<file path="config.mk">
export PLATFORM = ihp-sg13g2
export DESIGN_NAME = sprite_fetch_arbiter_flat
export DESIGN_NICKNAME = d
export VERILOG_FILES = /design/src/rtl/sprite_arb_pkg.sv /design/src/rtl/sprite_fetch_arbiter_if.sv /design/src/rtl/rr_arbiter.sv /design/src/rtl/sprite_fetch_arbiter.sv /design/src/flat_wrapper.sv
export SDC_FILE = /design/constraint.sdc
export NUM_CORES = 1
export LEC_CHECK = 0
export ABC_AREA = 1
export BUFFER_PORTS_ARGS = -buffer_cell sg13g2_buf_4
export CAP_MARGIN = 20
export CORE_MARGIN = 17
export CORE_UTILIZATION = 52
export CTS_CLUSTER_SIZE = 6
export DETAILED_ROUTE_END_ITERATION = 12
export HOLD_SLACK_MARGIN = 0.03
export PLACE_DENSITY = 0.88
export SETUP_SLACK_MARGIN = 0.02
export SLEW_MARGIN = 0
export SYNTH_ARGS = -nofsm -noshare
export SYNTH_HDL_FRONTEND = slang
export SYNTH_SLANG_ARGS = --single-unit
</file>
<file path="constraint.sdc">
create_clock -name CLK_100 -period 1.6 [get_ports CLK_100]
set_input_delay 0.32 -clock CLK_100 [delete_from_list [all_inputs] [get_ports CLK_100]]
set_output_delay 0.32 -clock CLK_100 [all_outputs]
set_load 0.005 [all_outputs]
</file>
<file path="src/rtl/sprite_arb_pkg.sv">
// Shared types and widths for the sprite RAM fetch arbiter.
// Owner tags are OWNER_W bits wide, so up to 16 requesters are supported.
package sprite_arb_pkg;

  localparam int INDEX_W = 8;
  localparam int LINE_W  = 4;
  localparam int DATA_W  = 16;
  localparam int LEN_W   = 4;
  localparam int OWNER_W = 4;

  typedef enum logic {
    IDLE  = 1'b0,
    BURST = 1'b1
  } state_e;

  typedef struct packed {
    logic               valid;
    logic [OWNER_W-1:0] owner;
    logic               last;
  } tag_t;

  // Sprite lines wrap within the 16-line sprite.
  function automatic logic [LINE_W-1:0] next_line(input logic [LINE_W-1:0] line);
    return line + 1'b1;
  endfunction

endpackage

</file>
<file path="src/rtl/sprite_fetch_arbiter_if.sv">
// Requester, sprite RAM and response signals of the fetch arbiter.
// master = requesters/RAM side, slave = arbiter side.
interface sprite_fetch_arbiter_if #(
  parameter int NUM_REQ = 2
);
  import sprite_arb_pkg::*;

  logic [NUM_REQ-1:0]              req_valid;
  logic [NUM_REQ-1:0]              req_ready;
  logic [NUM_REQ-1:0][INDEX_W-1:0] req_index;
  logic [NUM_REQ-1:0][LINE_W-1:0]  req_line;
  logic [NUM_REQ-1:0][LEN_W-1:0]   req_len;
  logic                            ram_hold;
  logic [INDEX_W-1:0]              ram_index;
  logic [LINE_W-1:0]               ram_line;
  logic [DATA_W-1:0]               ram_data;
  logic [NUM_REQ-1:0]              rsp_valid;
  logic [DATA_W-1:0]               rsp_data;
  logic                            rsp_last;

  modport master (
    output req_valid, req_index, req_line, req_len, ram_hold, ram_data,
    input  req_ready, ram_index, ram_line, rsp_valid, rsp_data, rsp_last
  );

  modport slave (
    input  req_valid, req_index, req_line, req_len, ram_hold, ram_data,
    output req_ready, ram_index, ram_line, rsp_valid, rsp_data, rsp_last
  );

endinterface

</file>
<file path="src/rtl/rr_arbiter.sv">
// Round-robin one-hot grant; search starts at the requester after the last accepted one.
module rr_arbiter #(
  parameter int NUM_REQ = 2,
  parameter int PTR_W   = 1
) (
  input  logic               clk,
  input  logic               rst_n,
  input  logic [NUM_REQ-1:0] req,
  input  logic               enable,
  input  logic               accept,
  output logic [NUM_REQ-1:0] grant,
  output logic [PTR_W-1:0]   grant_idx
);

  logic [PTR_W-1:0] ptr_q;
  logic [PTR_W-1:0] cand;
  logic             found;
  int               pos;

  always_comb begin
    grant     = '0;
    grant_idx = '0;
    found     = 1'b0;
    cand      = '0;
    pos       = 0;
    for (int k = 0; k < NUM_REQ; k++) begin
      pos = int'(ptr_q) + k;
      if (pos >= NUM_REQ) pos = pos - NUM_REQ;
      cand = PTR_W'(pos);
      if (enable && !found && req[cand]) begin
        grant[cand] = 1'b1;
        grant_idx   = cand;
        found       = 1'b1;
      end
    end
  end

  // Pointer only moves on an accepted grant, so a lone requester keeps winning.
  always_ff @(posedge clk or negedge rst_n) begin
    if (!rst_n) begin
      ptr_q <= '0;
    end else if (accept) begin
      ptr_q <= (grant_idx == PTR_W'(NUM_REQ - 1)) ? '0 : grant_idx + 1'b1;
    end
  end

endmodule

</file>
<file path="src/rtl/sprite_fetch_arbiter.sv">
// Shares the sprite RAM read port between NUM_REQ burst requesters and routes
// each returned line back to its owner, in issue order, RD_LAT+1 cycles after issue.
module sprite_fetch_arbiter
  import sprite_arb_pkg::*;
#(
  parameter int NUM_REQ = 2,
  parameter int RD_LAT  = 1
) (
  input logic                     CLK_100,
  input logic                     RESET_N,
  sprite_fetch_arbiter_if.slave   bus
);

  localparam int PTR_W = (NUM_REQ > 1) ? $clog2(NUM_REQ) : 1;

  state_e               state_q, state_d;
  logic [NUM_REQ-1:0]   grant;
  logic [PTR_W-1:0]     grant_idx;
  logic                 arb_en, accept, issue, last_beat;
  logic [INDEX_W-1:0]   index_q;
  logic [LINE_W-1:0]    line_q;
  logic [LEN_W-1:0]     len_q, beat_q;
  logic [OWNER_W-1:0]   owner_q;
  tag_t                 issue_tag;
  tag_t                 tag_p [RD_LAT+1];
  logic [DATA_W-1:0]    rsp_data_p;

  // Grant only from IDLE, never while the RAM is being written or in reset.
  assign arb_en = RESET_N && (state_q == IDLE) && !bus.ram_hold;

  rr_arbiter #(
    .NUM_REQ (NUM_REQ),
    .PTR_W   (PTR_W)
  ) u_rr (
    .clk       (CLK_100),
    .rst_n     (RESET_N),
    .req       (bus.req_valid),
    .enable    (arb_en),
    .accept    (accept),
    .grant     (grant),
    .grant_idx (grant_idx)
  );

  assign accept        = |grant;
  assign bus.req_ready = grant;
  assign issue         = (state_q == BURST) && !bus.ram_hold;
  assign last_beat     = issue && (beat_q == len_q);

  always_ff @(posedge CLK_100 or negedge RESET_N) begin
    if (!RESET_N) state_q <= IDLE;
    else          state_q <= state_d;
  end

  always_comb begin
    state_d = state_q;
    case (state_q)
      IDLE:    if (accept)    state_d = BURST;
      BURST:   if (last_beat) state_d = IDLE;
      default:                state_d = IDLE;
    endcase
  end

  // Burst context: latched at handshake, address advances once per issued beat.
  always_ff @(posedge CLK_100 or negedge RESET_N) begin
    if (!RESET_N) begin
      index_q <= '0;
      line_q  <= '0;
      len_q   <= '0;
      beat_q  <= '0;
      owner_q <= '0;
    end else if (accept) begin
      index_q <= bus.req_index[grant_idx];
      line_q  <= bus.req_line[grant_idx];
      len_q   <= bus.req_len[grant_idx];
      beat_q  <= '0;
      owner_q <= OWNER_W'(grant_idx);
    end else if (issue) begin
      beat_q  <= beat_q + 1'b1;
      line_q  <= next_line(line_q);
    end
  end

  assign bus.ram_index = index_q;
  assign bus.ram_line  = line_q;

  // Tag pipeline stage boundary: one entry per issued beat, aligned with the RAM latency.
  assign issue_tag = '{valid: issue, owner: owner_q, last: last_beat};

  always_ff @(posedge CLK_100 or negedge RESET_N) begin
    if (!RESET_N) begin
      for (int k = 0; k <= RD_LAT; k++) tag_p[k] <= '0;
      rsp_data_p <= '0;
    end else begin
      tag_p[0] <= issue_tag;
      for (int k = 1; k <= RD_LAT; k++) tag_p[k] <= tag_p[k-1];
      rsp_data_p <= bus.ram_data;
    end
  end

  always_comb begin
    bus.rsp_valid = '0;
    for (int i = 0; i < NUM_REQ; i++) begin
      bus.rsp_valid[i] = tag_p[RD_LAT].valid && (tag_p[RD_LAT].owner == OWNER_W'(i));
    end
  end

  assign bus.rsp_last = tag_p[RD_LAT].valid && tag_p[RD_LAT].last;
  assign bus.rsp_data = rsp_data_p;

endmodule

</file>
<file path="src/flat_wrapper.sv">
// flat-port wrapper written by rule: the top's interface ports become plain ports
module sprite_fetch_arbiter_flat import sprite_arb_pkg::*;
#(
  parameter int NUM_REQ = 2,
  parameter int RD_LAT  = 1
)
  (CLK_100, RESET_N, bus_req_valid, bus_req_index, bus_req_line, bus_req_len, bus_ram_hold, bus_ram_data, bus_req_ready, bus_ram_index, bus_ram_line, bus_rsp_valid, bus_rsp_data, bus_rsp_last);
  sprite_fetch_arbiter_if #(.NUM_REQ(NUM_REQ)) bus_i ();
  input logic CLK_100;
  input logic RESET_N;
  input wire logic [$bits(bus_i.req_valid)-1:0] bus_req_valid;
  input wire logic [$bits(bus_i.req_index)-1:0] bus_req_index;
  input wire logic [$bits(bus_i.req_line)-1:0] bus_req_line;
  input wire logic [$bits(bus_i.req_len)-1:0] bus_req_len;
  input wire logic [$bits(bus_i.ram_hold)-1:0] bus_ram_hold;
  input wire logic [$bits(bus_i.ram_data)-1:0] bus_ram_data;
  output wire logic [$bits(bus_i.req_ready)-1:0] bus_req_ready;
  output wire logic [$bits(bus_i.ram_index)-1:0] bus_ram_index;
  output wire logic [$bits(bus_i.ram_line)-1:0] bus_ram_line;
  output wire logic [$bits(bus_i.rsp_valid)-1:0] bus_rsp_valid;
  output wire logic [$bits(bus_i.rsp_data)-1:0] bus_rsp_data;
  output wire logic [$bits(bus_i.rsp_last)-1:0] bus_rsp_last;
  assign bus_i.req_valid = bus_req_valid;
  assign bus_i.req_index = bus_req_index;
  assign bus_i.req_line = bus_req_line;
  assign bus_i.req_len = bus_req_len;
  assign bus_i.ram_hold = bus_ram_hold;
  assign bus_i.ram_data = bus_ram_data;
  assign bus_req_ready = bus_i.req_ready;
  assign bus_ram_index = bus_i.ram_index;
  assign bus_ram_line = bus_i.ram_line;
  assign bus_rsp_valid = bus_i.rsp_valid;
  assign bus_rsp_data = bus_i.rsp_data;
  assign bus_rsp_last = bus_i.rsp_last;
  sprite_fetch_arbiter #(.NUM_REQ(NUM_REQ), .RD_LAT(RD_LAT)) u_core (.CLK_100(CLK_100), .RESET_N(RESET_N), .bus(bus_i));
endmodule
</file>
=== Word-level counts from Yosys, hierarchy flattened ===
Index checks and enable logic that the tools add are counted.

* Input bits: 53
* Logic and storage cells: 76
* Flip-flop bits (word level): 45

* Order comparisons: 7
* Bitwise operators: 2
* Reductions and logical operators: 17
* Eq/ne operators: 1
* Add/sub/neg operators: 6
* Mux-type cells: 29

{| class="wikitable"
|+ Operators with widths
! operator !! number
|-
| 4-bit two-way mux || 8
|-
| 8-bit two-way mux || 2
|-
| 1-bit two-way mux || 14
|-
| 1-bit logical AND || 12
|-
| 4-bit by 1-bit adder with 4-bit output, second input constant || 2
|-
| 1-bit by 2-bit less-than comparator with 1-bit output, second input constant || 3
|-
| 4-bit equality test || 1
|-
| 4-bit logical NOT || 1
|-
| 2-bit two-way mux || 2
|-
| 1-bit by 1-bit adder with 2-bit output, second input constant || 1
|-
| 1-bit demux with 1-bit select || 2
|-
| 1-bit >= comparator, second input constant || 2
|-
| 1-bit by 2-bit >= comparator with 1-bit output, second input constant || 1
|-
| 2-bit >= comparator, second input constant || 1
|-
| 1-bit logical NOT || 2
|-
| 2-bit bitwise OR || 1
|-
| 1-bit one-hot mux with 2 select lines || 1
|-
| 2-bit nonzero test || 1
|-
| 2-bit OR reduction || 1
|-
| 1-bit subtractor, second input constant || 2
|-
| 1-bit adder, second input constant || 1
|-
| 1-bit NOT || 1
|}

=== Longest topological paths before layout ===
Gate-level depths: netlist of the first run.

* Depth after elaboration: 13
* Mapped depth: 8

=== By module ===
Synthesis of the first run repeated with hierarchy kept, for this count alone.

* Cells, all modules: 193
* Area total of the unflattened synthesis: 3414.2 um^2

{| class="wikitable"
|+ By module, submodules not included
! module !! times used !! cells each !! area each (um^2)
|-
| sprite_fetch_arbiter || 1 || 181 || 3263.7
|-
| rr_arbiter || 1 || 12 || 150.6
|}

=== Worst setup path after synthesis of the first run ===
OpenSTA, ideal clock, no wires.

* Path kind: input port to output port
* Start: in bus_ram_hold
* End: out bus_req_ready[1]
* Stages on the path: 4
* Path slack: 0.441 ns
* Buffers on the path: 2
* Required time: 1.280 ns
* Arrival: 0.839 ns
* Cells stage by stage: nand3b_1 nor2_2 buf_8 buf_1

* Word-level cells in the longest chain between the ends: 8
* Elaborated cells on any way between the ends: 10
* Those cells by class: mux (3); bitwise (1); reduce/logical (6)

{| class="wikitable"
|+ RTL lines
! what !! RTL line !! text
|-
| from (decl) || flat_wrapper.sv:15 || <nowiki>input wire logic [$bits(bus_i.ram_hold)-1:0] bus_ram_hold;</nowiki>
|-
| 1-bit logical NOT * || sprite_fetch_arbiter.sv:29 || <nowiki>assign arb_en = RESET_N && (state_q == IDLE) && !bus.ram_hold;</nowiki>
|-
| 1-bit logical AND * || sprite_fetch_arbiter.sv:29 ||
|-
| 1-bit logical AND || rr_arbiter.sv:30 || <nowiki>if (enable && !found && req[cand]) begin</nowiki>
|-
| 1-bit two-way mux || rr_arbiter.sv:30 ||
|-
| 1-bit logical NOT || rr_arbiter.sv:30 ||
|-
| 1-bit logical AND (2 in series) || rr_arbiter.sv:30 ||
|-
| 2-bit two-way mux * || rr_arbiter.sv:30 ||
|-
| to (decl) || flat_wrapper.sv:17 || <nowiki>output wire logic [$bits(bus_i.req_ready)-1:0] bus_req_ready;</nowiki>
|}

Mark *: on every way between the ends. The rest lies on a longest branch, timed or not.

=== Worst setup path in the final report of the first run ===
* Start: reg u_core.state_q
* End: out bus_req_ready[1]

* Word-level cells in the longest chain between the ends: 9
* Elaborated cells on any way between the ends: 11
* Those cells by class: mux (3); bitwise (2); reduce/logical (6)

{| class="wikitable"
|+ RTL lines
! what !! RTL line !! text
|-
| from (decl) || sprite_fetch_arbiter.sv:16 || <nowiki>state_e state_q, state_d;</nowiki>
|-
| from (signal assigned) || sprite_fetch_arbiter.sv:51 || <nowiki>else state_q <= state_d;</nowiki>
|-
| 1-bit NOT * || sprite_fetch_arbiter.sv:29 ||
|-
| 1-bit logical AND * (2 in series) || sprite_fetch_arbiter.sv:29 ||
|-
| 1-bit logical AND || rr_arbiter.sv:30 ||
|-
| 1-bit two-way mux || rr_arbiter.sv:30 ||
|-
| 1-bit logical NOT || rr_arbiter.sv:30 ||
|-
| 1-bit logical AND (2 in series) || rr_arbiter.sv:30 ||
|-
| 2-bit two-way mux * || rr_arbiter.sv:30 ||
|}

Marks and branches as above.

==> results.cfg, run 1 <==
[logic_synthesis]
yosys.area_share.simple = 0.156
yosys.area_share.xor_xnor = 0.0173
synth_warnings = 1
synth_compound_area_frac = 0.101
synthFlopType = dfrbpq_1
synth_top_area_frac = 0.657
synth_comb_area_leader = simple AND/OR/NAND/NOR gates
synth_area_leaders = dfrbpq_1 (66%), nand2_1 (4.3%), o21ai_1 (4.3%), inv_1 (4.1%), a22oi_1 (3.2%)
synth_cell_types = 21
synth_mux_area_frac = 0
syn_avg_cell_area_um2 = 19.0
synth-seq-area-share = 0.657
synth_common_cells = dfrbpq_1 (45), inv_1 (25), nand2_1 (20)
synthCells = 177
syn_nets = 230
syn_area_um2 = 3360
yosysTopAreaCell = dfrbpq_1
ys_ff_latch = 45
synth_most_common_cell = dfrbpq_1

[final_layout]
drive_above_1_share = 0.357
diodes = 0
syn2layout_area_growth_pct = 41.7
fin_area_um2 = 4760
layout.cells.non_filler = 283
num-nets-final = 335

[sta]
worstMarginPinSlew_ns = 0.306
relSlewSlack = 0.878
period_needed_ns = 1.33
fmax_mhz = 754
setup_viol_count_final = 0
fin_crit_sh = 0.829
drv_fanout = 0
tns_ns = 0
slew_viol_final = 0
hold_viol_final = 0
rsz0062_at_grt = no
finalClockSkew_ns = 0.00410

[place]
place_inst = 271
place_area_um2 = 4610
port_buffers = 85
hpwlAfterDp_um = 5900
place_congestion = 0.519

[floorplan]
die_x_um = 114
taps = 0
coreArea_um2 = 6020
die_area_um2 = 13100
rows = 20
start_util = 0.557
die_y_um = 114
io_pins = 86

[global_route]
grt_max_degree = 9
grt_first_pass_wirelength_um = 11000
antenna_found_initial = 0
gr-total-overflow = 0
grt_usage = 0.0781
first_global_vias = 1574

[cts]
post-cts-setup-buffers = 0
clock_latency_ns = 0.22
clockBufferDepth = 2
ctsHoldBuffers = 0
path_clk_slew_ns = 0.05
cts_resized = 0
cts-root-buf = buf_4
cts_tree = done
cts_sinks = 45
numCtsBuffers = 9
htreeDepth = 3

[route]
first_iter_violations = 103
wl_per_cell_um = 24.8
detail_route.vias_per_cell = 5.24
wl_metal3_um = 3080
vias = 1484
wl_metal2_um = 3900
metal4WireLength_um = 44
ant_nets = 0
wirelength_um = 7030
drtPass1Iterations = 4
drc = 0

[setup_path]
path_max_fanout = 8
slowest_stage = dfrbpq_1
end_kind = output pin
path_cells = inv_4 -> nand3b_1 -> nor2_2 -> buf_4
arrival_ns = 1.01
cp-start-kind = register
required_ns = 1.28
slowest_delay_ns = 0.21
critPathKind = register to output pin

[min_path]
hp-class = input pin to register

[outcome]
status = completed

[power_and_ir_drop]
p_per_area_nw_per_um2 = 692
ir_drop_mv = 5.12
p_leak_nw = 119

[job]
drv_cap = 0
-- flip-flops by register name, indices dropped and copies added, names as in the netlist --
signal	cells
u_core.beat_q	4
u_core.bus.ram_index	8
u_core.bus.ram_line	4
u_core.bus.rsp_data	16
u_core.len_q	4
u_core.owner_q	1
u_core.state_q	1
u_core.tag_p	6
u_core.u_rr.ptr_q	1
-- layout make-up --
| cell class | instances | area (µm²) |
|---|---|---|
| clock inverter | 3 | 16.3 |
| timing repair buffer | 99 | 1340 |
| multi-input combinational | 101 | 922 |
| inverter | 26 | 147 |
| clock buffer | 9 | 131 |
| fill | 248 | 1270 |
| sequential | 45 | 2200 |
-- per-layer routing --
layer,vias to the layer above,part of all wire,global-route usage
Metal1,829,-,-
Metal2,641,0.55,0.205
Metal5,-,0,0
Metal4,0,0.0063,0
Metal3,14,0.44,0.118
-- through the flow --
step                       util  power (mW)  hold WS, ns  setup WS (ns)
after floorplan               -        2.45        0.184          0.441
after global placement    0.765        2.83        0.184          0.320
after detailed placement  0.765        2.87        0.188          0.300
after CTS                 0.789        3.31        0.168          0.276
after global routing      0.789        3.46        0.152          0.214
final                     0.789        3.29        0.179          0.273
-- report_power, final --
part / internal [mW] / switching [mW] / total [mW]
clock: 0.212 / 0.237 / 0.450
combinational: 0.423 / 0.301 / 0.724
sequential: 1.97 / 0.147 / 2.12
-- worst max-delay path: cells and delay by family (launching register included) --
kind / cells / cell delay [ns]
and+or+nand+nor: 2 / 0.39
DFF: 1 / 0.21
buffers and inverters: 2 / 0.19
-- final timing paths --
path                             startpoint                endpoint  slack, ns  cells past startpoint
max                          u_core.state_q        bus_req_ready[1]       0.27                      4
min                         bus_ram_data[5]  u_core.bus.rsp_data[5]       0.18                      1
max reg2reg                  u_core.state_q  u_core.bus.ram_line[3]       0.50                      8
min reg2reg                u_core.tag_p[11]         u_core.tag_p[5]       0.20                      0
max in group asynchronous           RESET_N  u_core.bus.rsp_data[9]       0.53                      4
min in group asynchronous           RESET_N  u_core.bus.ram_line[0]       0.30                      1
-- cell usage in the layout (no fill, tap or decap), drive strengths merged --
| master | instances |
|---|---|
| buf | 108 |
| dfrbpq | 45 |
| inv | 29 |
| nand2 | 21 |
| o21ai | 16 |
| nor2 | 15 |
| nand3 | 11 |
| a22oi | 10 |
| a21oi | 8 |
| nor3 | 5 |
| nand2b | 5 |
| xnor2 | 4 |
| nor2b | 3 |
| nand3b | 1 |
| nand4 | 1 |
| a21o | 1 |
-- cell families (layout without fill, tap and decap cells) --
kind of cell / Yosys count / in the layout
buf+inv: 31 / 137
compound gates: 35 / 35
simple gates: 62 / 62
xor+xnor: 4 / 4
flops: 45 / 45
Power figures use the tool's default switching activity.
==> inputs of run 2 (changes only) <==
--- a/config.mk
+++ b/config.mk
@@ -5,15 +5,15 @@
 export SDC_FILE = /design/constraint.sdc
 export NUM_CORES = 1
 export LEC_CHECK = 0
-export ABC_AREA = 1
+export ABC_AREA = 0
 export BUFFER_PORTS_ARGS = -buffer_cell sg13g2_buf_4
 export CAP_MARGIN = 20
 export CORE_MARGIN = 17
-export CORE_UTILIZATION = 52
+export CORE_UTILIZATION = 47
 export CTS_CLUSTER_SIZE = 6
 export DETAILED_ROUTE_END_ITERATION = 12
 export HOLD_SLACK_MARGIN = 0.03
-export PLACE_DENSITY = 0.88
+export PLACE_DENSITY = 0.82
 export SETUP_SLACK_MARGIN = 0.02
 export SLEW_MARGIN = 0
 export SYNTH_ARGS = -nofsm -noshare
==> constraint.sdc (replaced) <==
create_clock -name CLK_100 -period 1.3 [get_ports CLK_100]
set_input_delay 0.26 -clock CLK_100 [delete_from_list [all_inputs] [get_ports CLK_100]]
set_output_delay 0.26 -clock CLK_100 [all_outputs]
set_load 0.005 [all_outputs]
==> results.cfg, run 2 <==
[final_layout]
final_cell_mix = buf_4 (94), dfrbpq_1 (45), inv_1 (22)
diodes = 0
fillerInstances = 297
final_core_util = 0.705
multi_input_area_um2 = 757
largest_reg_flops = 16
num-nets-final = 301
seqCellArea_um2 = 2200
fin_area_um2 = 4570
drive_above_1_share = 0.402
syn2layout_area_growth_pct = 44.2
layout_commonest_cell = buf_4

[cts]
numCtsBuffers = 9
cts_tree = done
clockBufferDepth = 2
cts_sinks = 45
htreeDepth = 3
path_clk_slew_ns = 0.04
clock_latency_ns = 0.23
cts-root-buf = buf_4

[power_and_ir_drop]
ir_drop_mv = 7.07
p_per_area_nw_per_um2 = 865
p_leak_nw = 158

[logic_synthesis]
synth_common_cells = dfrbpq_1 (45), inv_1 (19), o21ai_1 (14)
syn_nets = 198
yosysTopAreaCell = dfrbpq_1
ys_ff_latch = 45
synth_most_common_cell = dfrbpq_1
synthCells = 145
synth_cell_types = 24
synthFlopType = dfrbpq_1
synth_warnings = 1
syn_avg_cell_area_um2 = 21.8
synth_top_area_frac = 0.696
synth_area_leaders = dfrbpq_1 (70%), a22oi_1 (4.5%), o21ai_1 (4.0%), inv_1 (3.3%), xnor2_1 (2.8%)
syn_area_um2 = 3170
synth-seq-area-share = 0.696

[floorplan]
start_util = 0.489
taps = 0
die_y_um = 116
io_pins = 86
die_x_um = 116
die_area_um2 = 13500
coreArea_um2 = 6480
rows = 21

[setup_path]
arrival_ns = 0.92
required_ns = 1.04
cp-start-kind = register
end_kind = output pin
path_max_fanout = 8
critPathKind = register to output pin

[global_route]
grt_usage = 0.0706
first_global_vias = 1440
grt_first_pass_wirelength_um = 10100
gr-total-overflow = 0
antenna_found_initial = 0
grt_max_degree = 9

[sta]
worstMarginPinSlew_ns = 0.219
finalClockSkew_ns = 0.00162
tns_ns = 0
hold_slack_ns = 0.112
relSlewSlack = 0.913
rsz0062_at_grt = no
fmax_mhz = 845
hold_viol_final = 0
drv_fanout = 0
setup_viol_count_final = 0
fin_crit_sh = 0.910
slew_viol_final = 0
period_needed_ns = 1.18
setup_slack_ns = 0.117

[place]
place_congestion = 0.584
place_area_um2 = 4420
pre_cts_ws_ns = 0.171
hpwlAfterDp_um = 5340
port_buffers = 85

[route]
drtPass1Iterations = 4
wirelength_um = 6420
detail_route.vias_per_cell = 5.19
wl_per_cell_um = 25.8
drc = 0
first_iter_violations = 52
ant_nets = 0
vias = 1293

[job]
drv_cap = 0

[outcome]
status = completed

[min_path]
hp-class = input pin to register
==> run 2: cell types whose count changed after synthesis, sizes merged, moves of 4 or more <==
cell and delta:
xor2 +4, nand2b -4, buf +4, nand3 -7
nor2 -11, a21oi -4, inv -7, and2 +5
nand2 -16, nor3 -5
==> run 2: cells by family (layout without fill, tap and decap cells) <==
group,count (synthesis),in the layout,synth area share
AND/OR/NAND/NOR,27,27,0.0785
AO/OA/AOI/OAI,35,35,0.114
buffers and inverters,28,132,0.0653
flip-flops,45,45,0.696
XOR/XNOR,10,10,0.0459
==> run 2: critical path: stages, from the launching register on <==
cell and delay (ns):
dfrbpq_1 0.20, nor2_2 0.09, and4_2 0.27, buf_4 0.13
==> run 2: path summary, 6_finish.rpt <==
| path | from | endpoint | slack [ns] | cells after the start |
|---|---|---|---|---|
| max | u_core.state_q | bus_req_ready[1] | 0.12 | 3 |
| min | bus_ram_data[1] | u_core.bus.rsp_data[1] | 0.11 | 1 |
| max reg2reg | u_core.state_q | u_core.bus.ram_index[6] | 0.31 | 5 |
| min reg2reg | u_core.tag_p[11] | u_core.tag_p[5] | 0.20 | 0 |
| max in group asynchronous | RESET_N | u_core.bus.rsp_data[12] | 0.43 | 4 |
| min in group asynchronous | RESET_N | u_core.bus.ram_index[1] | 0.40 | 2 |
==> run 2: final cells by class <==
| class | instances | share of cell area |
|---|---|---|
| Inverter | 19 | 0.0226 |
| Timing Repair Buffer | 101 | 0.297 |
| Multi-Input combinational cell | 72 | 0.166 |
| Clock inverter | 3 | 0.00358 |
| Clock buffer | 9 | 0.0286 |
| Sequential cell | 45 | 0.483 |
==> run 2: routing by layer <==
layer   up-vias  part of all wire  global-route usage  wire length [µm]
Metal5        -                 0                   0                 0
Metal4        0            0.0055                   0                35
Metal3        9              0.50               0.119              3200
Metal2      552              0.50               0.170              3190
Metal1      732                 -                   -                 -
==> run 2: stage by stage <==
| step | power, mW | cells |
|---|---|---|
| final | 3.95 | 249 |
| after global routing | 4.14 | 249 |
| after CTS | 3.97 | 249 |
| after detailed placement | 3.42 | 237 |
| after global placement | 3.38 | 237 |
| after floorplan | 2.95 | 145 |
==> run 2: power breakdown <==
| group | internal (mW) | switching [mW] | total, mW |
|---|---|---|---|
| Sequential | 2.41 | 0.178 | 2.59 |
| Combinational | 0.506 | 0.299 | 0.805 |
| Clock | 0.261 | 0.296 | 0.557 |
==> run 2: repair_timing <==
action / in CTS / in global routing
setup buffers: 0 / 0
resized for setup: 0 / 1
hold buffers: 0 / 0
setup endpoints to repair: 0 / 1
==> inputs of run 3 (changes only) <==
--- a/config.mk
+++ b/config.mk
@@ -8,7 +8,6 @@
 export ABC_AREA = 0
 export BUFFER_PORTS_ARGS = -buffer_cell sg13g2_buf_4
 export CAP_MARGIN = 20
-export CORE_MARGIN = 17
 export CORE_UTILIZATION = 47
 export CTS_CLUSTER_SIZE = 6
 export DETAILED_ROUTE_END_ITERATION = 12
==> results.cfg, run 3 (same netlist as run 2, synthesis figures left out) <==
[sta]
hold_slack_ns = 0.119
slew_viol_final = 0
relSlewSlack = 0.913
period_needed_ns = 1.17
tns_ns = 0
finalClockSkew_ns = 0.00615
rsz0062_at_grt = no
fin_crit_sh = 0.898
setup_viol_count_final = 0
drv_fanout = 0
worstMarginPinSlew_ns = 0.217
hold_viol_final = 0
fmax_mhz = 856
setup_slack_ns = 0.132

[place]
pre_cts_ws_ns = 0.144
port_buffers = 85
hpwlAfterDp_um = 5400
place_area_um2 = 4420
place_congestion = 0.572
place_inst = 237

[floorplan]
die_area_um2 = 13700
rows = 21
die_y_um = 117
coreArea_um2 = 6480
start_util = 0.489
taps = 0
io_pins = 86
die_x_um = 117

[min_path]
hp-class = input pin to register

[final_layout]
final_core_util = 0.705
largest_reg_flops = 16
layout_commonest_cell = buf_4
fin_area_um2 = 4570
final_cell_mix = buf_4 (94), dfrbpq_1 (45), inv_1 (22)
syn2layout_area_growth_pct = 44.2
drive_above_1_share = 0.398
layout.cells.non_filler = 249
num-nets-final = 301
diodes = 0

[route]
wirelength_um = 6450
drc = 0
drtPass1Iterations = 4
first_iter_violations = 66
wl_per_cell_um = 25.9
vias = 1270
detail_route.vias_per_cell = 5.10
ant_nets = 0

[global_route]
first_global_vias = 1478
grt_max_degree = 9
grt_usage = 0.0694
grt_first_pass_wirelength_um = 10100
antenna_found_initial = 0
gr-total-overflow = 0

[setup_path]
slowest_stage = and4_2
end_kind = output pin
cp-start-kind = register
arrival_ns = 0.91
critPathKind = register to output pin
crit_family = simple AND/OR/NAND/NOR gates
required_ns = 1.04
path_cells = nor2_2 -> and4_2 -> buf_4
slowest_delay_ns = 0.27
critical_path_buf_inv_count = 1
path_max_fanout = 8

[cts]
ctsHoldBuffers = 0
cts-root-buf = buf_4
cts_resized = 0
path_clk_slew_ns = 0.04
clock_latency_ns = 0.23
cts_sinks = 45
post-cts-setup-buffers = 0
htreeDepth = 3
cts_tree = done
numCtsBuffers = 9
clockBufferDepth = 2

[power_and_ir_drop]
ir_drop_mv = 8.39
p_per_area_nw_per_um2 = 860
p_total_mw = 3.93
p_leak_nw = 161

[job]
drv_cap = 0

[outcome]
status = completed
run 3: changes by cell type in the layout (fill, tap and decap cells not counted):
cell | before | now
buf_1 | 13 | 14
buf_2 | 3 | 2
run 3: layout make-up:
class | instances | area, µm²
inverter | 19 | 103
clock buffer | 9 | 131
fill | 283 | 1910
multi-input combinational | 72 | 757
sequential | 45 | 2200
clock inverter | 3 | 16.3
timing repair buffer | 101 | 1350
run 3: worst paths after layout:
| kind | startpoint | to | slack [ns] | depth (start not counted) |
|---|---|---|---|---|
| worst max-delay path | u_core.state_q | bus_req_ready[1] | 0.13 | 3 |
| worst min-delay path | bus_ram_data[4] | u_core.bus.rsp_data[4] | 0.12 | 1 |
| worst max register to register | u_core.state_q | u_core.bus.ram_index[4] | 0.28 | 5 |
| worst min register to register | u_core.tag_p[6] | u_core.tag_p[0] | 0.20 | 0 |
| max in group asynchronous | RESET_N | u_core.bus.rsp_data[2] | 0.44 | 4 |
| min in group asynchronous | RESET_N | u_core.bus.ram_index[7] | 0.23 | 1 |
run 3: per-layer routing:
layer   vias up  wire, µm  track usage
Metal2      534      3160        0.163
Metal4        0        19            0
Metal3        6      3270        0.120
Metal1      730         -            -
Metal5        -         0            0
run 3: worst reg2reg max path, delay by kind of cell, from the launching register on:
family                 cells  stage delay, ns
buffers and inverters      1            0.17
AO/OA/AOI/OAI              2            0.16
AND/OR/NAND/NOR            2            0.36
flip-flops                 1            0.20
run 3: where the power goes:
group | internal (mW) | switching, mW
clock | 0.261 | 0.289
combinational | 0.505 | 0.287
sequential | 2.41 | 0.176
